[config.mk]
export PLATFORM = asap7
export DESIGN_NAME = pwm_multi
export DESIGN_NICKNAME = d
export VERILOG_FILES = /design/src/rtl/pwm_multi.sv
export SDC_FILE = /design/constraint.sdc
export NUM_CORES = 1
export LEC_CHECK = 0
export ABC_AREA = 1
export BUFFER_PORTS_ARGS = -buffer_cell BUFx4_ASAP7_75t_R
export CORE_UTILIZATION = 53
export CORNER = BC
export DETAILED_ROUTE_END_ITERATION = 12
export PLACE_DENSITY = 0.72
export SYNTH_ARGS = -nofsm -noshare
export SYNTH_HDL_FRONTEND = slang
export SYNTH_SLANG_ARGS = --single-unit
[constraint.sdc]
# times in ps, capacitances in fF
create_clock -name clk -period 490 [get_ports clk]
set_input_delay 49 -clock clk [delete_from_list [all_inputs] [get_ports clk]]
set_output_delay 49 -clock clk [all_outputs]
set_load 2 [all_outputs]
[src/rtl/pwm_multi.sv]
// Multi-channel PWM generator: one shared edge- or center-aligned counter, per-channel
// duty compare, and a double-buffered (pending/active) configuration set.
module pwm_multi #(
  parameter int unsigned WIDTH    = 8,
  parameter int unsigned CHANNELS = 4
) (
  input  logic                      clk,
  input  logic                      rst,
  input  logic                      en,
  input  logic                      load,
  input  logic [WIDTH-1:0]          period_i,
  input  logic [CHANNELS*WIDTH-1:0] duty_i,
  input  logic                      mode_i,
  output logic [CHANNELS-1:0]       pwm_o,
  output logic                      cyc_o,
  output logic                      pend_o
);

  typedef enum logic {DirUp, DirDown} dir_e;

  dir_e                      r_dir, w_dir_nxt;
  logic [WIDTH-1:0]          r_cnt, w_cnt_nxt;
  logic [WIDTH-1:0]          r_act_period, w_act_period_nxt;
  logic [CHANNELS*WIDTH-1:0] r_act_duty, w_act_duty_nxt;
  logic                      r_act_mode, w_act_mode_nxt;
  logic [WIDTH-1:0]          r_pend_period, w_pend_period_nxt;
  logic [CHANNELS*WIDTH-1:0] r_pend_duty, w_pend_duty_nxt;
  logic                      r_pend_mode, w_pend_mode_nxt;
  logic                      r_pend, w_pend_nxt;
  logic [CHANNELS-1:0]       r_pwm, w_pwm_nxt;
  logic                      r_cyc, w_cyc_nxt;
  logic                      w_wrap;
  logic                      w_apply;

  always_comb begin
    w_wrap            = 1'b0;
    w_apply           = 1'b0;
    w_cnt_nxt         = r_cnt;
    w_dir_nxt         = r_dir;
    w_act_period_nxt  = r_act_period;
    w_act_duty_nxt    = r_act_duty;
    w_act_mode_nxt    = r_act_mode;
    w_pend_period_nxt = r_pend_period;
    w_pend_duty_nxt   = r_pend_duty;
    w_pend_mode_nxt   = r_pend_mode;
    w_pend_nxt        = r_pend;
    w_pwm_nxt         = '0;
    w_cyc_nxt         = 1'b0;

    // Periods of 0 or 1 never reach the down phase in center mode, so they wrap at the top.
    if (r_act_mode) begin
      w_wrap = (r_dir == DirDown && r_cnt == WIDTH'(1)) ||
               (r_cnt == r_act_period && r_act_period <= WIDTH'(1));
    end else begin
      w_wrap = (r_cnt == r_act_period);
    end

    if (!en) begin
      w_cnt_nxt = '0;
      w_dir_nxt = DirUp;
    end else if (w_wrap) begin
      w_cnt_nxt = '0;
      w_dir_nxt = DirUp;
      w_cyc_nxt = 1'b1;
    end else if (!r_act_mode) begin
      w_cnt_nxt = r_cnt + WIDTH'(1);
    end else if (r_dir == DirUp) begin
      if (r_cnt == r_act_period) begin
        w_cnt_nxt = r_cnt - WIDTH'(1);
        w_dir_nxt = DirDown;
      end else begin
        w_cnt_nxt = r_cnt + WIDTH'(1);
      end
    end else begin
      w_cnt_nxt = r_cnt - WIDTH'(1);
    end

    for (int unsigned k = 0; k < CHANNELS; k++) begin
      w_pwm_nxt[k] = en && (r_cnt < r_act_duty[k*WIDTH +: WIDTH]);
    end

    if (load) begin
      w_pend_period_nxt = period_i;
      w_pend_duty_nxt   = duty_i;
      w_pend_mode_nxt   = mode_i;
      w_pend_nxt        = 1'b1;
    end

    // A load coinciding with an apply point bypasses the pending registers.
    w_apply = (!en || w_wrap) && (r_pend || load);
    if (w_apply) begin
      w_act_period_nxt = load ? period_i : r_pend_period;
      w_act_duty_nxt   = load ? duty_i   : r_pend_duty;
      w_act_mode_nxt   = load ? mode_i   : r_pend_mode;
      w_pend_nxt       = 1'b0;
      w_dir_nxt        = DirUp;
    end
  end

  always_ff @(posedge clk or posedge rst) begin
    if (rst) begin
      r_cnt         <= '0;
      r_dir         <= DirUp;
      r_act_period  <= '1;
      r_act_duty    <= '0;
      r_act_mode    <= 1'b0;
      r_pend_period <= '0;
      r_pend_duty   <= '0;
      r_pend_mode   <= 1'b0;
      r_pend        <= 1'b0;
      r_pwm         <= '0;
      r_cyc         <= 1'b0;
    end else begin
      r_cnt         <= w_cnt_nxt;
      r_dir         <= w_dir_nxt;
      r_act_period  <= w_act_period_nxt;
      r_act_duty    <= w_act_duty_nxt;
      r_act_mode    <= w_act_mode_nxt;
      r_pend_period <= w_pend_period_nxt;
      r_pend_duty   <= w_pend_duty_nxt;
      r_pend_mode   <= w_pend_mode_nxt;
      r_pend        <= w_pend_nxt;
      r_pwm         <= w_pwm_nxt;
      r_cyc         <= w_cyc_nxt;
    end
  end

  assign pwm_o  = r_pwm;
  assign cyc_o  = r_cyc;
  assign pend_o = r_pend;

endmodule

[asap7_excerpts/config.mk]
# From asap7/config.mk (excerpt)
# The design's config.mk overrides what is set with ?=.
export DONT_USE_CELLS          = *x1p*_ASAP7* *xp*_ASAP7*
export DONT_USE_CELLS          += SDF* ICG*
export IO_PLACER_H             ?= M4
export IO_PLACER_V             ?= M5
export PLACE_DENSITY ?= 0.60
export MIN_ROUTING_LAYER       ?= M2
export MIN_CLK_ROUTING_LAYER   ?= M4
export MAX_ROUTING_LAYER       ?= M7
[asap7_excerpts/tech.lef]
# From asap7/lef/asap7_tech_1x_201209.lef (excerpt)
LAYER M1
  TYPE ROUTING ;
  DIRECTION VERTICAL ;
  PITCH 0.036 ;
  WIDTH 0.018 ;
END M1
LAYER M2
  TYPE ROUTING ;
  DIRECTION HORIZONTAL ;
  WIDTH 0.018 ;
  PITCH 0.045 0.036 ;
END M2
LAYER M3
  TYPE ROUTING ;
  DIRECTION VERTICAL ;
  PITCH 0.036 ;
  WIDTH 0.018 ;
END M3
LAYER M4
  TYPE ROUTING ;
  DIRECTION HORIZONTAL ;
  PITCH 0.048 ;
  WIDTH 0.024 ;
END M4
LAYER M5
  TYPE ROUTING ;
  DIRECTION VERTICAL ;
  PITCH 0.048 ;
  WIDTH 0.024 ;
END M5
LAYER M6
  TYPE ROUTING ;
  DIRECTION HORIZONTAL ;
  PITCH 0.064 ;
  WIDTH 0.032 ;
END M6
LAYER M7
  TYPE ROUTING ;
  DIRECTION VERTICAL ;
  PITCH 0.064 ;
  WIDTH 0.032 ;
  TYPE ROUTING ;
  DIRECTION VERTICAL ;
END M7
# From asap7/lef/asap7sc7p5t_28_R_1x_220121a.lef (excerpt)
SITE asap7sc7p5t
  CLASS CORE ;
  SIZE 0.054 BY 0.270 ;
END asap7sc7p5t
[asap7_excerpts/setRC.tcl]
# From asap7/setRC.tcl (excerpt)
# kohm/um and fF/um, for estimates until the routed wires are extracted.
set_layer_rc -layer M2 -resistance 4.62311E-02 -capacitance 1.84542E-01
set_layer_rc -layer M3 -resistance 3.63251E-02 -capacitance 1.53955E-01
set_layer_rc -layer M4 -resistance 2.03083E-02 -capacitance 1.89434E-01
set_layer_rc -layer M5 -resistance 1.93005E-02 -capacitance 1.71593E-01
set_layer_rc -layer M6 -resistance 1.18619E-02 -capacitance 1.76146E-01
set_layer_rc -layer M7 -resistance 1.25311E-02 -capacitance 1.47030E-01
set_wire_rc -signal -resistance 3.23151E-02 -capacitance 1.73323E-01
set_wire_rc -clock -resistance 5.13971E-02 -capacitance 1.44549E-01
[asap7_excerpts/cells.lib]
/* Parts of the Liberty data used for synthesis and timing (excerpt, values as in the source).
   Cells: for some kinds of gate, the type with the most total area after synthesis (run 1). Some
   cells of the worst setup path after synthesis (run 1) are included. Delay tables are given for
   some arcs of that path, cut to the rows and columns near its slews and loads. All files have the
   units and conditions of the first. Other cells, attributes and tables are omitted. */
/* asap7/lib/NLDM/asap7sc7p5t_AO_RVT_FF_nldm_211120.lib.gz */
library (asap7sc7p5t_AO_RVT_FF_nldm_211120) {
  delay_model : table_lookup;
  capacitive_load_unit (1,ff);
  leakage_power_unit : "1pW";
  time_unit : "1ps";
  voltage_unit : "1V";
  nom_temperature : 0;
  nom_voltage : 0.77;
  operating_conditions (PVT_0P77V_0C) {
    process : 1;
    temperature : 0;
    voltage : 0.77;
  }
  cell (AO21x1_ASAP7_75t_R) {
    area : 0.08748;
    leakage_power () {
      value : 82.0151;
    }
    pin (Y) {
      direction : output;
      function : "(A1 * A2) + (B)";
      max_capacitance : 46.08;
    }
    pin (A1) {
      direction : input;
      capacitance : 0.620008;
      rise_capacitance : 0.620008;
      fall_capacitance : 0.611597;
    }
    pin (A2) {
      direction : input;
      capacitance : 0.634173;
      rise_capacitance : 0.634173;
      fall_capacitance : 0.634001;
    }
    pin (B) {
      direction : input;
      capacitance : 0.634463;
      rise_capacitance : 0.626818;
      fall_capacitance : 0.634463;
    }
  }
}
/* asap7/lib/NLDM/asap7sc7p5t_OA_RVT_FF_nldm_211120.lib.gz */
library (asap7sc7p5t_OA_RVT_FF_nldm_211120) {
  lu_table_template (delay_template_7x7_x1) {
    variable_1 : input_net_transition;
    variable_2 : total_output_net_capacitance;
  }
  cell (OAI21x1_ASAP7_75t_R) {
    area : 0.11664;
    pin (Y) {
      direction : output;
      function : "(!A1 * !A2) + (!B)";
      max_capacitance : 46.08;
      timing () {
        related_pin : "A2";
        timing_sense : negative_unate;
        timing_type : combinational;
        cell_rise (delay_template_7x7_x1) {
          index_1 ("5, 10, 20");
          index_2 ("2.88, 5.76, 11.52, 23.04");
          values ( \
            "13.1941, 20.5259, 35.1274, 64.3086", \
            "14.4116, 21.754, 36.3768, 65.5727", \
            "16.8088, 24.1873, 38.8103, 68.0325" \
          );
        }
      }
    }
    pin (A1) {
      direction : input;
      capacitance : 1.23921;
      rise_capacitance : 1.23921;
      fall_capacitance : 1.22492;
    }
    pin (A2) {
      direction : input;
      capacitance : 1.07892;
      rise_capacitance : 1.07761;
      fall_capacitance : 1.07892;
    }
    pin (B) {
      direction : input;
      capacitance : 1.37889;
      rise_capacitance : 1.37827;
      fall_capacitance : 1.37889;
    }
  }
}
/* asap7/lib/NLDM/asap7sc7p5t_SIMPLE_RVT_FF_nldm_211120.lib.gz */
library (asap7sc7p5t_SIMPLE_RVT_FF_nldm_250407) {
  lu_table_template (delay_template_7x7) {
    variable_1 : input_net_transition;
    variable_2 : total_output_net_capacitance;
  }
  cell (NAND2x1_ASAP7_75t_R) {
    area : 0.08748;
    cell_leakage_power : 73.0228;
    leakage_power () {
      value : 73.0228;
    }
    pin (Y) {
      direction : output;
      function : "(!A) + (!B)";
      max_capacitance : 46.08;
      timing () {
        related_pin : "A";
        timing_sense : negative_unate;
        timing_type : combinational;
        cell_rise (delay_template_7x7) {
          index_1 ("5, 10");
          index_2 ("0.72, 1.44");
          values ( \
            "7.75494, 9.7572", \
            "9.39398, 11.4082" \
          );
        }
      }
    }
    pin (A) {
      direction : input;
      capacitance : 1.07898;
      rise_capacitance : 1.07898;
      fall_capacitance : 1.04531;
    }
    pin (B) {
      direction : input;
      capacitance : 1.08055;
      rise_capacitance : 1.07894;
      fall_capacitance : 1.08055;
    }
  }
  cell (NOR2x1_ASAP7_75t_R) {
    area : 0.08748;
    cell_leakage_power : 45.8729;
    leakage_power () {
      value : 45.8729;
    }
    pin (Y) {
      direction : output;
      function : "(!A * !B)";
      max_capacitance : 46.08;
      timing () {
        related_pin : "B";
        timing_sense : negative_unate;
        timing_type : combinational;
        cell_fall (delay_template_7x7) {
          index_1 ("10, 20");
          index_2 ("0.72, 1.44, 2.88");
          values ( \
            "7.09374, 9.07232, 12.5792", \
            "8.81029, 11.4265, 15.6103" \
          );
        }
      }
    }
    pin (A) {
      direction : input;
      capacitance : 1.08944;
      rise_capacitance : 1.05275;
      fall_capacitance : 1.08944;
    }
    pin (B) {
      direction : input;
      capacitance : 1.10419;
      rise_capacitance : 1.10419;
      fall_capacitance : 1.10223;
    }
  }
}
/* asap7/lib/NLDM/asap7sc7p5t_SEQ_RVT_FF_nldm_220123.lib */
library (asap7sc7p5t_SEQ_RVT_FF_nldm_220123) {
  lu_table_template (delay_template_7x7) {
    variable_1 : input_net_transition;
    variable_2 : total_output_net_capacitance;
  }
  cell (DFFASRHQNx1_ASAP7_75t_R) {
    area : 0.37908;
    leakage_power () {
      value : 190.671;
    }
    pin (QN) {
      direction : output;
      function : "IQN";
      max_capacitance : 46.08;
      timing () {
        related_pin : "CLK";
        timing_sense : non_unate;
        timing_type : rising_edge;
        cell_rise (delay_template_7x7) {
          index_1 ("5, 10");
          index_2 ("1.44, 2.88, 5.76");
          values ( \
            "40.4758, 46.3054, 55.9834", \
            "42.001, 47.8334, 57.5094" \
          );
        }
      }
    }
    pin (CLK) {
      direction : input;
      capacitance : 0.503152;
      rise_capacitance : 0.503152;
      fall_capacitance : 0.502958;
    }
    pin (D) {
      direction : input;
      capacitance : 0.623429;
      rise_capacitance : 0.623429;
      fall_capacitance : 0.620511;
    }
    pin (RESETN) {
      direction : input;
      capacitance : 0.802909;
      rise_capacitance : 0.802909;
      fall_capacitance : 0.800303;
    }
    pin (SETN) {
      direction : input;
      capacitance : 1.16446;
      rise_capacitance : 1.16211;
      fall_capacitance : 1.16446;
    }
    ff (IQN,IQNN) {
      clear : "!SETN";
      clocked_on : "CLK";
      next_state : "!D";
      preset : "!RESETN";
    }
  }
}
Word-level counts from Yosys, hierarchy flattened
Index checks and enable logic that the tools add are counted.
{"block": "word_totals", "register_bits": 97, "input_bits": 45, "output_inout_bits": 6, "elab_cells": 52}
{"block": "classes", "addsub": 2, "magnitude_cmp": 5, "eq_ne": 3, "muxes": 19, "n_reduce_logical": 12}
{"op": "$mux W8", "n": 6}
{"op": "$lt A8 B8 Y1", "n": 4}
{"op": "$mux W32", "n": 1}
{"op": "$mux W1", "n": 12}
{"op": "$add A8 B1 Y8 const B", "n": 1}
{"op": "$eq A8 B1 Y1 const B", "n": 1}
{"op": "$eq A8 B8 Y1", "n": 1}
{"op": "$le A8 B1 Y1 const B", "n": 1}
{"op": "$sub A8 B1 Y8 const B", "n": 1}
{"op": "$logic_and A1 B1 Y1", "n": 7}
{"op": "$ne A4 B1 Y1 const B", "n": 1}
{"op": "$logic_or A1 B1 Y1", "n": 3}
{"op": "$reduce_bool A2 Y1", "n": 1}
{"op": "$logic_not A1 Y1", "n": 1}

Logic depth before layout (Yosys ltp)
Gate-level depths: netlist (run 1).
{"block": "logic_depth", "depth_word": 7, "mapped_depth": 12}

Worst setup path before layout (run 1)
No wires, ideal clock.
{"block": "synth_timing", "kind": "reg-to-reg", "from": "register r_cnt[6]", "to": "register r_act_mode", "setup_time_ps": 14.9, "arrival_time_ps": 199.0, "t_required_ps": 475.1, "path_slack_ps": 276.1, "stages_incl_launch_ff": 11, "cell_sequence": "DFFASRHQNx1 BUFx6f XNOR2x2 NAND2x1 NOR2x1 NAND2x1 OAI21x1 OAI21x1 BUFx6f NAND2x1 NAND2x2"}
{"block": "synth_between", "elab_chain_cells": 6, "word_cells_on_any_way": 8, "cone_classes": "eq/ne: 2; mux: 1; reduce/logical: 5"}
{"item": "from (decl)", "line": "22", "text": "logic [WIDTH-1:0] r_cnt, w_cnt_nxt;"}
{"item": "from (signal assigned)", "line": "114", "text": "r_cnt <= w_cnt_nxt;"}
{"item": "$eq A8 B1 Y1 or $eq A8 B8 Y1 (tied branches)", "line": "52, 53, 55"}
{"item": "$logic_and A1 B1 Y1 (on tied branches)", "line": "52, 53"}
{"item": "$logic_or A1 B1 Y1", "line": "52", "text": "w_wrap = (r_dir == DirDown && r_cnt == WIDTH'(1)) ||"}
{"item": "$mux W1 *", "line": "51", "text": "if (r_act_mode) begin"}
{"item": "$logic_or A1 B1 Y1 *", "line": "90", "text": "w_apply = (!en || w_wrap) && (r_pend || load);"}
{"item": "$logic_and A1 B1 Y1 *", "line": "90"}
{"item": "to (signal assigned)", "line": "118", "text": "r_act_mode <= w_act_mode_nxt;"}
{"item": "to (decl)", "line": "25", "text": "logic r_act_mode, w_act_mode_nxt;"}
Mark *: on every way between the ends. The rest lies on a longest branch, timed or not.
A chain may end at the register's enable or synchronous reset.

Worst setup path after layout (run 1)
{"block": "layout_timing", "from": "register r_cnt[5]", "to": "register r_act_period[1]"}
{"block": "layout_between", "elab_chain_cells": 6, "word_cells_on_any_way": 8, "cone_classes": "eq/ne: 2; mux: 1; reduce/logical: 5"}
{"item": "$eq A8 B1 Y1 or $eq A8 B8 Y1 (tied branches)", "line": "52, 53, 55"}
{"item": "$logic_and A1 B1 Y1 (on tied branches)", "line": "52, 53"}
{"item": "$logic_or A1 B1 Y1", "line": "52"}
{"item": "$mux W1 *", "line": "51"}
{"item": "$logic_or A1 B1 Y1 *", "line": "90"}
{"item": "$logic_and A1 B1 Y1 *", "line": "90"}
{"item": "to (signal assigned)", "line": "116", "text": "r_act_period <= w_act_period_nxt;"}
{"item": "to (decl)", "line": "23", "text": "logic [WIDTH-1:0] r_act_period, w_act_period_nxt;"}
Marks and branches as above.

The excerpt's cells in the synthesized netlist (run 1)
{"cell": "DFFASRHQNx1", "n": 97, "area_um2": 36.771}
{"cell": "NAND2x1", "n": 119, "area_um2": 10.410}
{"cell": "NOR2x1", "n": 97, "area_um2": 8.486}
{"cell": "AO21x1", "n": 47, "area_um2": 4.112}
{"cell": "OAI21x1", "n": 9, "area_um2": 1.050}
{"cell": "other types (24)", "n": 197, "area_um2": 20.354}
{"cell": "total", "n": 566, "area_um2": 81.181}

Cell delays on the worst setup path before layout (run 1)
No wires, ideal clock.
{"block": "synth_launch", "kind": "reg-to-reg", "launch_clock_arrival_ps": 0.0}
{"cell": "DFFASRHQNx1", "arc": "CLK to QN", "edge_in_out": "rise to rise", "input_slew_ps": 0.0, "fanout": 2, "output_load_fF": 2.41, "arc_delay_ps": 42.9}
{"cell": "BUFx6f", "arc": "A to Y", "edge_in_out": "rise to rise", "input_slew_ps": 24.5, "fanout": 10, "output_load_fF": 10.14, "arc_delay_ps": 20.0}
{"cell": "XNOR2x2", "arc": "B to Y", "edge_in_out": "rise to fall", "input_slew_ps": 13.9, "fanout": 1, "output_load_fF": 1.05, "arc_delay_ps": 25.8}
{"cell": "NAND2x1", "arc": "A to Y", "edge_in_out": "fall to rise", "input_slew_ps": 7.9, "fanout": 1, "output_load_fF": 1.10, "arc_delay_ps": 9.8}
{"cell": "NOR2x1", "arc": "B to Y", "edge_in_out": "rise to fall", "input_slew_ps": 12.1, "fanout": 1, "output_load_fF": 1.08, "arc_delay_ps": 8.5}
{"cell": "NAND2x1", "arc": "B to Y", "edge_in_out": "fall to rise", "input_slew_ps": 10.9, "fanout": 2, "output_load_fF": 2.16, "arc_delay_ps": 12.2}
{"cell": "OAI21x1", "arc": "A2 to Y", "edge_in_out": "rise to fall", "input_slew_ps": 18.5, "fanout": 2, "output_load_fF": 2.18, "arc_delay_ps": 11.5}
{"cell": "OAI21x1", "arc": "A2 to Y", "edge_in_out": "fall to rise", "input_slew_ps": 15.6, "fanout": 5, "output_load_fF": 6.41, "arc_delay_ps": 24.8}
{"cell": "BUFx6f", "arc": "A to Y", "edge_in_out": "rise to rise", "input_slew_ps": 45.3, "fanout": 10, "output_load_fF": 10.79, "arc_delay_ps": 23.8}
{"cell": "NAND2x1", "arc": "B to Y", "edge_in_out": "rise to fall", "input_slew_ps": 15.1, "fanout": 1, "output_load_fF": 2.04, "arc_delay_ps": 10.5}
{"cell": "NAND2x2", "arc": "A to Y", "edge_in_out": "fall to rise", "input_slew_ps": 14.0, "fanout": 1, "output_load_fF": 0.62, "arc_delay_ps": 9.3}
{"block": "synth_capture", "arrival_time_ps": 199.0, "t_required_ps": 475.1, "path_slack_ps": 276.1}

==> metrics.md, run 1 <==
| Metric | Value |
|---|---|
| Top post-synthesis cells by count | `NAND2x1 (119), DFFASRHQNx1 (97), NOR2x1 (97)` |
| Max-capacitance violation count | `0` |
| PD cells | `~9100 mW/mm²` |
| Period minus WS final | `330.8 ps` |
| Root Driver | `BUFx4` |
| # hold bufs at CTS | `0` |
| CP most frequent cell | `NAND2x1` |
| Top routing layer in use | `M5` |
| FILL cells | `around 820` |
| First-pass GRT wire length | `between 2 and 2.5 mm` |
| Final setup viols | `0` |
| Max VDD drop | `around 2.6 mV` |
| Top cell type's share of synthesized area | `0.4529` |
| R2R depth | `9` |
| Critical Path AT | `around 370 ps` |
| Antenna-violating nets left | `0` |
| Post-CTS Setup Bufs | `0` |
| Post-synthesis cell type count | `29` |
| Vias | `between 4000 and 5000` |
| Internal power component | `about 530 µW` |
| Total grt overflow | `0` |
| Worst-Margin Slew | `about 210 ps` |
| Max_slew headroom | `0.3306` |
| Setup_tns | `0 ps` |
| Post-detailed-route wirelength per cell | `approximately 1.7 µm` |
| Drt via density | `between 6 and 7` |
| Hold Path Cell Cnt | `2` |
| Mapped cell area | `about 81 µm²` |
| Critical R2R Capture | `r_act_period[1]` |
| Yosys reg bits | `slightly below 100` |
| CP bufs+invs | `1` |
| DRC | `0` |
| Die X | `approximately 14 µm` |
| Clk buf depth | `2` |
| Share of power burned in registers | `0.401` |
| Final wirelength | `approximately 1.3 mm` |
| Initial drt markers | `120` |
| Core Rows | `45` |
| Fin nets | `roughly 750` |
| Vias in the first global route | `approximately 4800` |
| Clk pwr share | `0.220` |
| Setup crit end kind | `register` |
| RD Place Congestion | `~0.55` |
| M3 WL | `between 600 and 700 µm` |
| NetSw | `~310 µW` |
| Worst-path cell chain | `XNOR2x2, NAND2x1, NOR2x1, NAND2x1, OAI21x1, OAI21x1, BUFx6f, NAND2x1, NAND2x2` |
| Final-report hold violation count | `0` |
| R2r startpoint | `r_cnt[5]` |
| Final Cycle Share | `0.6751` |
| Area Overhead vs Synth | `13.99%` |
| Post-CTS resize count | `0` |
| Clock sinks | `97` |
| Crit path max-delay cell type | `DFFASRHQNx1` |
| Post-synth top area cell | `DFFASRHQNx1` |
| Ys flop type | `DFFASRHQNx1` |
| Max Freq | `about 3000 MHz` |
| Fraction of layout cells with a size suffix above 1 | `0.2054` |
| Die Ht | `about 14 µm` |
| CTS tree | `done` |
| RSZ-0062 raised after global routing | `no` |
| Leakage | `45.36 nW` |
| Largest net degree at the start of global routing | `just over 60` |
| Core box area | `~150 µm²` |
| Total die area | `~210 µm²` |
| Post-Synthesis Cells | `566` |
| Final Skew | `about 3.5 ps` |
| Hold_sp | `mode_i` |
| Fin Hold WS | `17.91 ps` |
| Status | `complete, no violations` |
| Design Power | `roughly 840 µW` |
| R2R Setup Slk | `159 ps` |
| Wl on M2 | `510 µm` |
| Pre-CTS setup slack | `approximately 170 ps` |
| Port Buf Inserts | `50` |
| Clock slew at reported path FFs | `21 ps` |
| Worst Hold End | `r_pend_mode` |
| Slew Limit Fails | `0` |
| PnR worst setup slack | `~160 ps` |
| DRT Pass-1 Iters | `3` |
| Critical Path RT | `526 ps` |
| N_diodes | `0` |
| Worst path max stage delay | `roughly 89 ps` |
| Sw frac | `0.3713` |
| Clock Latency Late Sink | `~49 ps` |
| Register Area | `between 30 and 40 µm²` |
| Multi-input gate area | `between 30 and 40 µm²` |
| DP Wirelength | `963.7 µm` |
| Top delay family on crit path | `flip-flops` |
| GRT Total Usage | `0.08382` |
| Area contributors post-synth | `DFFASRHQNx1 (45%), NAND2x1 (13%), NOR2x1 (10%), NAND2x2 (5.7%), AO21x1 (5.1%)` |
| Crit start category | `register` |
| Num ports | `a little over 50` |
| Initial Util | `0.5427` |
| CTS Buf Count | `9` |
| Critical path type | `reg -> reg` |
| Most frequent cell after synthesis | `NAND2x1` |
| Syn_area_per_cell | `approximately 0.14 µm²` |
| Post-synthesis sequential area ratio | `0.4529` |
| Yosys warnings | `1` |
| Async S/R FF share, synth | `1.000` |
| Layout Utilization | `0.6186` |
| Hold Crit Class | `in -> reg` |
| H-tree depth | `3` |
| M4 wire len | `89 µm` |
| Critical-path maximum fanout | `24` |
| Logic gate share of total power | `0.379` |
==> per-layer routing <==
layer / global-route usage / vias up
M1: - / 1906
M2: 0.1854 / 2767
M3: 0.1734 / 202
M4: 0.02027 / 48
M5: 0.03119 / 0
M6: 0 / 0
M7: 0 / -
==> cell usage in the layout, fill, tap and decap left out, types with 7 or more instances in the layout <==
cell         count
NAND2x1        119
TIEHIx1         97
AOI21x1         15
AO21x1          47
INVx1           62
DFFASRHQNx1     97
BUFx4           59
OAI21x1          9
OA21x2           7
XNOR2x2          8
XOR2x2          18
NOR2x1          97
NAND2x2         32
==> final cells by class <==
type / instances / share of cell area
Multi-Input combinational cell: 378 / 0.4178
Sequential cell: 97 / 0.3974
Timing Repair Buffer: 54 / 0.05956
Tie cell: 97 / 0.04585
Inverter: 65 / 0.03120
Tap cell: 90 / 0.02836
Clock buffer: 14 / 0.01891
Clock inverter: 1 / 0.0009453
==> logic make-up (layout without fill, tap and decap cells) <==
kind of cell	Yosys count	count (layout)	share of synthesized area
fa+ha+maj	4	4	0.006466
xor+xnor	26	26	0.05136
simple gates	261	261	0.3073
other cells	1	97	0.0005388
flops	97	97	0.4529
compound gates	87	87	0.1112
buf+inv	90	134	0.07022
==> sequential cells by signal (all words and copies together) (netlist names) <==
signal / count
r_pend_mode: 1
r_act_mode: 1
cyc_o: 1
r_act_period: 8
pwm_o: 4
r_act_duty: 32
pend_o: 1
r_pend_period: 8
r_dir: 1
r_pend_duty: 32
r_cnt: 8
==> power groups by stage <==
| stage | Sequential (mW) | Combinational (mW) | Clock [mW] |
|---|---|---|---|
| 6_report | 0.337 | 0.318 | 0.185 |
| 5_1_grt | 0.340 | 0.335 | 0.196 |
| 2_1_floorplan | 0.330 | 0.300 | 0 |
| 3_5_place_dp | 0.344 | 0.318 | 0 |
| 3_3_place_gp | 0.343 | 0.315 | 0 |
| 4_1_cts | 0.337 | 0.319 | 0.187 |
==> worst max path at each step <==
stage / start / cells after the start / endpoint
3_3_place_gp: r_cnt[5] / 9 / r_act_period[1]
6_report: r_cnt[5] / 9 / r_act_period[1]
5_1_grt: r_cnt[5] / 9 / r_act_period[1]
2_1_floorplan: rst / 1 / r_act_period[0]
3_5_place_dp: r_cnt[5] / 9 / r_act_period[1]
4_1_cts: r_cnt[5] / 9 / r_act_period[2]
==> per-stage QoR <==
stage	instances	cell area [µm²]
detailed placement	781	90.70
global placement	781	90.70
finish	796	92.54
CTS	796	92.54
global route	796	92.54
floorplan	662	85.38
(Power assumes the default switching activity.)
==> run 2, diff against run 1 <==
- ABC_AREA: 1 -> 0
- clock period: 490 -> 332 ps (I/O delays scaled with it)
==> run 2 against run 1 <==
Synthesized area is 11% lower. Register-to-register slack worse by 93 ps. Total power is 16% higher. Flip-flop and latch count stayed put. Hold slack worse by 16 ps. Via count is 2.2% lower. Count of clock-buffer cells in the layout is 1 lower. Non-clock buffer count is 45 higher. Fmax is 24% higher. Wire length is 2.7% lower. Combinational power is 29% lower.
==> metrics.md, run 2 <==
| Metric | Value |
|---|---|
| Status | `complete, no violations (unchanged)` |
| M3 Resource Use GR | `0.1865 (was 0.1734)` |
| Initial Util | `0.5473 (was 0.5427)` |
| Slew Limit Fails | `0 (unchanged)` |
| Hold Crit Class | `in -> async (was in -> reg)` |
| Async S/R FF share, synth | `1.000 (unchanged)` |
| DRC | `0 (unchanged)` |
| CP bufs+invs | `1 (unchanged)` |
| Worst path max stage delay | `63 ps (was 89 ps)` |
| M4 Use GR | `0.02982 (was 0.02027)` |
| RD Place Congestion | `0.5625 (was 0.5501)` |
| Port Buf Inserts | `50 (unchanged)` |
| Worst-path cell chain | `XNOR2x2, AND4x2, NAND3x1, AO32x2, BUFx6f, NAND2x1, OA21x2 (was XNOR2x2, NAND2x1, NOR2x1, NAND2x1, OAI21x1, OAI21x1, BUFx6f, NAND2x1, NAND2x2)` |
| Setup crit end kind | `register (unchanged)` |
| Most frequent cell after synthesis | `DFFASRHQNx1 (was NAND2x1)` |
| First-pass GRT wire length | `2.115 mm (was 2.258 mm)` |
| Top Registers | `r_act_duty x32, r_pend_duty x32 (unchanged)` |
| Post-detailed-route wirelength per cell | `1.792 µm (was 1.666 µm)` |
| CTS tree | `done (unchanged)` |
| Yosys reg bits | `97 (unchanged)` |
| Crit start category | `register (unchanged)` |
| Final Skew | `3.192 ps (was 3.465 ps)` |
| Final setup viols | `0 (unchanged)` |
| Drt via density | `6.685 (was 6.185)` |
| GRT Total Usage | `0.08964 (was 0.08382)` |
| Top cell type's share of synthesized area | `0.5103 (was 0.4529)` |
| Layout Utilization | `0.6570 (was 0.6186)` |
| Clock sinks | `97 (unchanged)` |
| Total die area | `186.6 µm² (was 206.7 µm²)` |
| Clock Latency Late Sink | `49 ps (about the same)` |
| N_diodes | `0 (unchanged)` |
| Ys flop type | `DFFASRHQNx1 (unchanged)` |
| Critical path type | `reg -> reg (unchanged)` |
| Top post-synthesis cells by count | `DFFASRHQNx1 (97), NAND2x1 (53), AO21x1 (49) (was NAND2x1 (119), DFFASRHQNx1 (97), NOR2x1 (97))` |
| Final Cycle Share | `0.8003 (was 0.6751)` |
| Max Freq | `3764 MHz (was 3023 MHz)` |
| Total grt overflow | `0 (unchanged)` |
| Post-CTS Setup Bufs | `0 (unchanged)` |
| Clk buf depth | `2 (unchanged)` |
| DP Wirelength | `924.5 µm (was 963.7 µm)` |
| PnR worst setup slack | `66.30 ps (was 159.2 ps)` |
| Post-synthesis cell type count | `39 (was 29)` |
| Max VDD drop | `4.415 mV (was 2.581 mV)` |
| Vias in the first global route | `4469 (was 4849)` |
| Worst-Margin Slew | `112.6 ps (was 214.2 ps)` |
| Core Rows | `42 (was 45)` |
| Fin nets | `676 (was 747)` |
| Vias | `4813 (was 4923)` |
| Area Overhead vs Synth | `20.05% (was 13.99%)` |
| Mapped cell area | `72.05 µm² (was 81.18 µm²)` |
| Grt M2 use | `0.1984 (was 0.1854)` |
| Largest net degree at the start of global routing | `48 (was 61)` |
| Fraction of layout cells with a size suffix above 1 | `0.3160 (was 0.2054)` |
| # hold bufs at CTS | `2 (was 0)` |
| Most frequent cells in the layout | `DFFASRHQNx1 (97), TIEHIx1 (97), BUFx4 (59) (was NAND2x1 (119), NOR2x1 (97), DFFASRHQNx1 (97), TIEHIx1 (97), INVx1 (62))` |
| RSZ-0062 raised after global routing | `no (unchanged)` |
| FILL cells | `698 (was 823)` |
| Post-synthesis sequential area ratio | `0.5103 (was 0.4529)` |
| DRT Pass-1 Iters | `3 (unchanged)` |
| Max-capacitance violation count | `0 (unchanged)` |
| Area contributors post-synth | `DFFASRHQNx1 (51%), NAND2x1 (6.4%), OA21x2 (6.4%), AO21x1 (5.9%), NOR2x1 (5.5%) (was DFFASRHQNx1 (45%), NAND2x1 (13%), NOR2x1 (10%), NAND2x2 (5.7%), AO21x1 (5.1%))` |
| Setup_tns | `0 ps (unchanged)` |
| Placed cell area | `81.62 µm² (was 90.70 µm²)` |
| Period minus WS final | `265.7 ps (was 330.8 ps)` |
| Max_slew headroom | `0.6480 (was 0.3306)` |
| Syn_area_per_cell | `0.1594 µm² (was 0.1434 µm²)` |
| Post-CTS resize count | `0 (unchanged)` |
| Crit path max-delay cell type | `DFFASRHQNx1 (unchanged)` |
| Num ports | `51 (unchanged)` |
| Yosys warnings | `1 (unchanged)` |
| Top delay family on crit path | `simple AND/OR/NAND/NOR gates (was flip-flops)` |
| H-tree depth | `3 (unchanged)` |
| Leakage | `40.48 nW (was 45.36 nW)` |
| Final wirelength | `1.290 mm (was 1.326 mm)` |
| Core box area | `131.7 µm² (was 149.6 µm²)` |
| Critical Path RT | `368 ps (was 526 ps)` |
| Initial drt markers | `112 (was 120)` |
| Antenna-violating nets left | `0 (unchanged)` |
| Critical-path maximum fanout | `47 (was 24)` |
| Die X | `13.66 µm (was 14.38 µm)` |
| CTS Buf Count | `9 (unchanged)` |
| Clock slew at reported path FFs | `20 ps (was 21 ps)` |
| Root Driver | `BUFx4 (unchanged)` |
| PD cells | `11230 mW/mm² (was 9070 mW/mm²)` |
| Final Instance Area | `86.50 µm² (was 92.54 µm²)` |
| Post-synth top area cell | `DFFASRHQNx1 (unchanged)` |
| Post-Synthesis Cells | `452 (was 566)` |
| Pre-CTS setup slack | `77.32 ps (was 168.3 ps)` |
| Global route hottest layer | `M2 (unchanged)` |
| Final-report hold violation count | `0 (unchanged)` |
| Die Ht | `13.66 µm (was 14.38 µm)` |
| Critical Path AT | `302 ps (was 366 ps)` |
run 2: cell count changes after synthesis, sizes merged, moves of 10 or more:
| cell | change |
|---|---|
| AOI21 | -10 |
| OA21 | +38 |
| INV | -33 |
| XOR2 | -18 |
| NAND2 | -98 |
| NOR2 | -52 |
run 2: power breakdown:
part / leakage, nW / internal (mW) / switching [mW]
combinational: 27.5 / 0.121 / 0.106
clock: 1.61 / 0.137 / 0.145
sequential: 11.4 / 0.414 / 0.0480
run 2: worst reg2reg max path: cells and delay by family, from the launching register on:
kind            cells  stage delay, ps
simple gates        3              91
flops               1              63
compound gates      2              50
xor+xnor            1              29
buf+inv             1              21
run 2: worst paths after layout:
path                           startpoint         endpoint  slack [ps]  depth (start not counted)
setup / recovery                 r_cnt[5]   r_act_duty[18]          66                          7
hold / removal                        rst         pwm_o[1]           2                          2
setup reg to reg                 r_cnt[5]   r_act_duty[18]          66                          7
hold reg to reg            r_pend_duty[0]   r_pend_duty[0]          44                          2
max in group asynchronous             rst  r_act_period[6]         246                          3
min in group clk               duty_i[13]  r_pend_duty[13]           3                          2
run 2: final cells by class:
type / instances / area [µm²] / share of cell area
flip-flops and latches: 97 / 36.77 / 0.4251
well taps: 84 / 2.449 / 0.02832
tie cells: 97 / 4.243 / 0.04905
clock buffers: 13 / 1.735 / 0.02006
clock inverters: 3 / 0.2333 / 0.002697
repair buffers: 99 / 8.923 / 0.1032
multi-input cells: 295 / 30.73 / 0.3553
inverters: 32 / 1.414 / 0.01635
run 2: kinds of logic after synthesis:
family	after synthesis	synth area share
compound gates	136	0.2137
xor+xnor	9	0.02064
fa+ha+maj	3	0.005463
buf+inv	59	0.06273
flops	97	0.5103
other cells	1	0.0006070
simple gates	147	0.1866
run 2: per-stage QoR:
| stage | std cells | total power [mW] | hold slack (ps) |
|---|---|---|---|
| finish | 720 | 0.9711 | 2.268 |
| global route | 720 | 1.002 | 0.8765 |
| CTS | 682 | 0.9639 | 0.04045 |
| detailed placement | 664 | 0.6874 | 44.64 |
| global placement | 664 | 0.6844 | 44.51 |
| floorplan | 548 | 0.6557 | 36.86 |
run 2: per-layer routing:
metal,vias to the layer above,wire (µm)
M2,2711,454
M1,1818,-
M5,0,37
M3,248,688
M7,-,0
M6,0,0
M4,36,110
==> run 3, diff against run 2 <==
- PLACE_DENSITY: 0.72 -> 0.75
- clock period: 332 -> 230 ps (I/O delays scaled with it)
==> run 3 against run 2 <==
The flow now finishes with violations (negative setup slack). Worst setup slack worse by 68 ps. Design area up 6.4%. Die area unchanged. Via count up 6.0%. Wire length up 6.4%. Clock power up 31%. Non-clock buffer count up 68. Global-route usage up 0.48 points. Clock skew up 0.70 ps. Largest power group unchanged. Critical endpoint is now r_act_duty[25]. Utilization up 4.2 points. Combinational power up 62%.
==> metrics.md, run 3 (synthesis results as in run 2) <==
| Metric | Value |
|---|---|
| Status | `complete, but fails checks (was complete, no violations)` |
| Violated checks | `negative setup slack` |
| Placed cell area | `83.95 µm² (was 81.62 µm²)` |
| Period minus WS final | `231.4 ps (was 265.7 ps)` |
| DRT Pass-1 Iters | `4 (was 3)` |
| Critical-path maximum fanout | `22 (was 47)` |
| Max-capacitance violation count | `0 (unchanged)` |
| FILL cells | `664 (was 698)` |
| DP Wirelength | `961.5 µm (was 924.5 µm)` |
| Num ports | `51 (unchanged)` |
| Drt via density | `6.476 (was 6.685)` |
| Vias | `5103 (was 4813)` |
| Worst path max stage delay | `52 ps (was 63 ps)` |
| N_diodes | `0 (unchanged)` |
| Clock sinks | `97 (unchanged)` |
| M4 wire len | `103 µm (was 110 µm)` |
| PnR worst setup slack | `-1.379 ps (was 66.30 ps)` |
| Max VDD drop | `5.855 mV (was 4.415 mV)` |
| Worst-path cell chain | `XNOR2x2, AND4x2, NAND3x1, AO32x2, BUFx6f, NAND2x1, OA21x2 (unchanged)` |
| Clk buf depth | `2 (unchanged)` |
| CTS Buf Count | `9 (unchanged)` |
| Slew Limit Fails | `0 (unchanged)` |
| Area Overhead vs Synth | `27.78% (was 20.05%)` |
| RSZ-0062 raised after global routing | `yes (was no)` |
| Critical Path RT | `267 ps (was 368 ps)` |
| Total grt overflow | `0 (unchanged)` |
| GRT Total Usage | `0.09443 (was 0.08964)` |
| CTS tree | `done (unchanged)` |
| H-tree depth | `3 (unchanged)` |
| Fin Hold WS | `3.122 ps (was 2.268 ps)` |
| Hold Crit Class | `in -> reg (was in -> async)` |
| Most frequent cells in the layout | `DFFASRHQNx1 (97), TIEHIx1 (97), BUFx2 (81) (was DFFASRHQNx1 (97), TIEHIx1 (97), BUFx4 (59))` |
| Largest net degree at the start of global routing | `50 (was 48)` |
| Critical path launch point | `r_act_period[4] (was r_cnt[5])` |
| Post-detailed-route wirelength per cell | `1.742 µm (was 1.792 µm)` |
| Setup crit end kind | `register (unchanged)` |
| DRC | `0 (unchanged)` |
| Hold_sp | `mode_i` |
| Antenna-violating nets left | `0 (unchanged)` |
| Initial drt markers | `85 (was 112)` |
| Critical path type | `reg -> reg (unchanged)` |
| Total die area | `186.6 µm² (unchanged)` |
| PD cells | `15200 mW/mm² (was 11230 mW/mm²)` |
| Fin nets | `744 (was 676)` |
| Vias in the first global route | `4793 (was 4469)` |
| Die Ht | `13.66 µm (unchanged)` |
| Final-report hold violation count | `0 (unchanged)` |
| Worst-Margin Slew | `117.2 ps (was 112.6 ps)` |
| Core box area | `131.7 µm² (unchanged)` |
| M3 WL | `741 µm (was 688 µm)` |
| Layout Utilization | `0.6993 (was 0.6570)` |
| Top Registers | `r_act_duty x32, r_pend_duty x32 (unchanged)` |
| Leakage | `44.98 nW (was 40.48 nW)` |
| Wl on M2 | `483 µm (was 454 µm)` |
| RD Place Congestion | `0.5573 (was 0.5625)` |
| Crit start category | `register (unchanged)` |
| Clock slew at reported path FFs | `21 ps (was 20 ps)` |
| Final Instance Area | `92.07 µm² (was 86.50 µm²)` |
| Root Driver | `BUFx4 (unchanged)` |
| Initial Util | `0.5473 (unchanged)` |
| Fraction of layout cells with a size suffix above 1 | `0.3835 (was 0.3160)` |
| R2r startpoint | `r_act_period[4] (was r_cnt[5])` |
| Final Cycle Share | `1.006 (was 0.8003)` |
| Final setup viols | `5 (was 0)` |
| Critical Path AT | `268 ps (was 302 ps)` |
| Port Buf Inserts | `50 (unchanged)` |
| Crit path max-delay cell type | `DFFASRHQNx1 (unchanged)` |
| Die X | `13.66 µm (unchanged)` |
| Final Skew | `3.890 ps (was 3.192 ps)` |
| Core Rows | `42 (unchanged)` |
| Max_slew headroom | `0.6337 (was 0.6480)` |
| Final wirelength | `1.373 mm (was 1.290 mm)` |
| Clock Latency Late Sink | `50 ps (was 49 ps)` |
| Max Freq | `4322 MHz (was 3764 MHz)` |
| First-pass GRT wire length | `2.229 mm (was 2.115 mm)` |
## run 3: cell types whose count changed in the layout (fill, tap and decap cells not counted)
cell,delta
BUFx3,+25
BUFx8,-2
BUFx6f,+4
INVx1,-1
INVx3,-2
INVx2,+1
BUFx2,+41
BUFx12,-1
INVx5,+2
CKINVDCx5p33,+1
## run 3: report_power, final
group	switching [mW]	total, mW	internal, mW
clock	0.221	0.369	0.148
combinational	0.165	0.367	0.203
sequential	0.0658	0.663	0.597
## run 3: layout make-up
type / instances / area [µm²] / area share
Tap cell: 84 / 2.449 / 0.02660
Clock inverter: 4 / 0.6124 / 0.006651
Multi-Input combinational cell: 295 / 30.73 / 0.3338
Timing Repair Buffer: 167 / 14.54 / 0.1579
Sequential cell: 97 / 36.77 / 0.3994
Tie cell: 97 / 4.243 / 0.04608
Clock buffer: 12 / 1.298 / 0.01409
Inverter: 32 / 1.429 / 0.01552
## run 3: critical path: cells and delay by family, from the launching register on
| kind | cells | cell delay (ps) |
|---|---|---|
| AOI/OAI and AO/OA | 2 | 53 |
| xor gates and xnor gates | 1 | 24 |
| buffers and inverters | 1 | 21 |
| DFF | 1 | 52 |
| and+or+nand+nor | 3 | 56 |
## run 3: path summary, 6_finish.rpt
check                                       to  slack, ps  cells past startpoint
max in group asynchronous             r_cnt[6]        148                      4
worst max-delay path            r_act_duty[25]         -1                      7
min in group asynchronous             r_cnt[0]          9                      3
worst min register to register  r_pend_duty[0]         45                      2
worst max register to register  r_act_duty[25]         -1                      7
worst min-delay path               r_pend_mode          3                      3
## run 3: through the flow
stage,instances,total power [mW],setup slack [ps],setup TNS [ps]
floorplan,548,0.9442,6.131,0
global placement,688,0.9993,9.477,0
detailed placement,688,1.004,7.076,0
CTS,758,1.385,3.330,0
global route,788,1.443,-2.857,-29.22
finish,788,1.400,-1.379,-4.893
## run 3: timing repair
item,CTS,global route
setup endpoints to repair,0,35
endpoints found under the hold margin,48,25
setup buffers,0,5
resized for setup,0,1
hold buffers,54,25
## run 3: per-layer routing
layer | vias up | share of wire | global-route usage
M2 | 2865 | 0.35 | 0.2048
M6 | 0 | 0 | 0
M5 | 0 | 0.032 | 0.03024
M3 | 247 | 0.54 | 0.1993
M4 | 37 | 0.075 | 0.02807
M7 | - | 0 | 0
M1 | 1954 | - | -
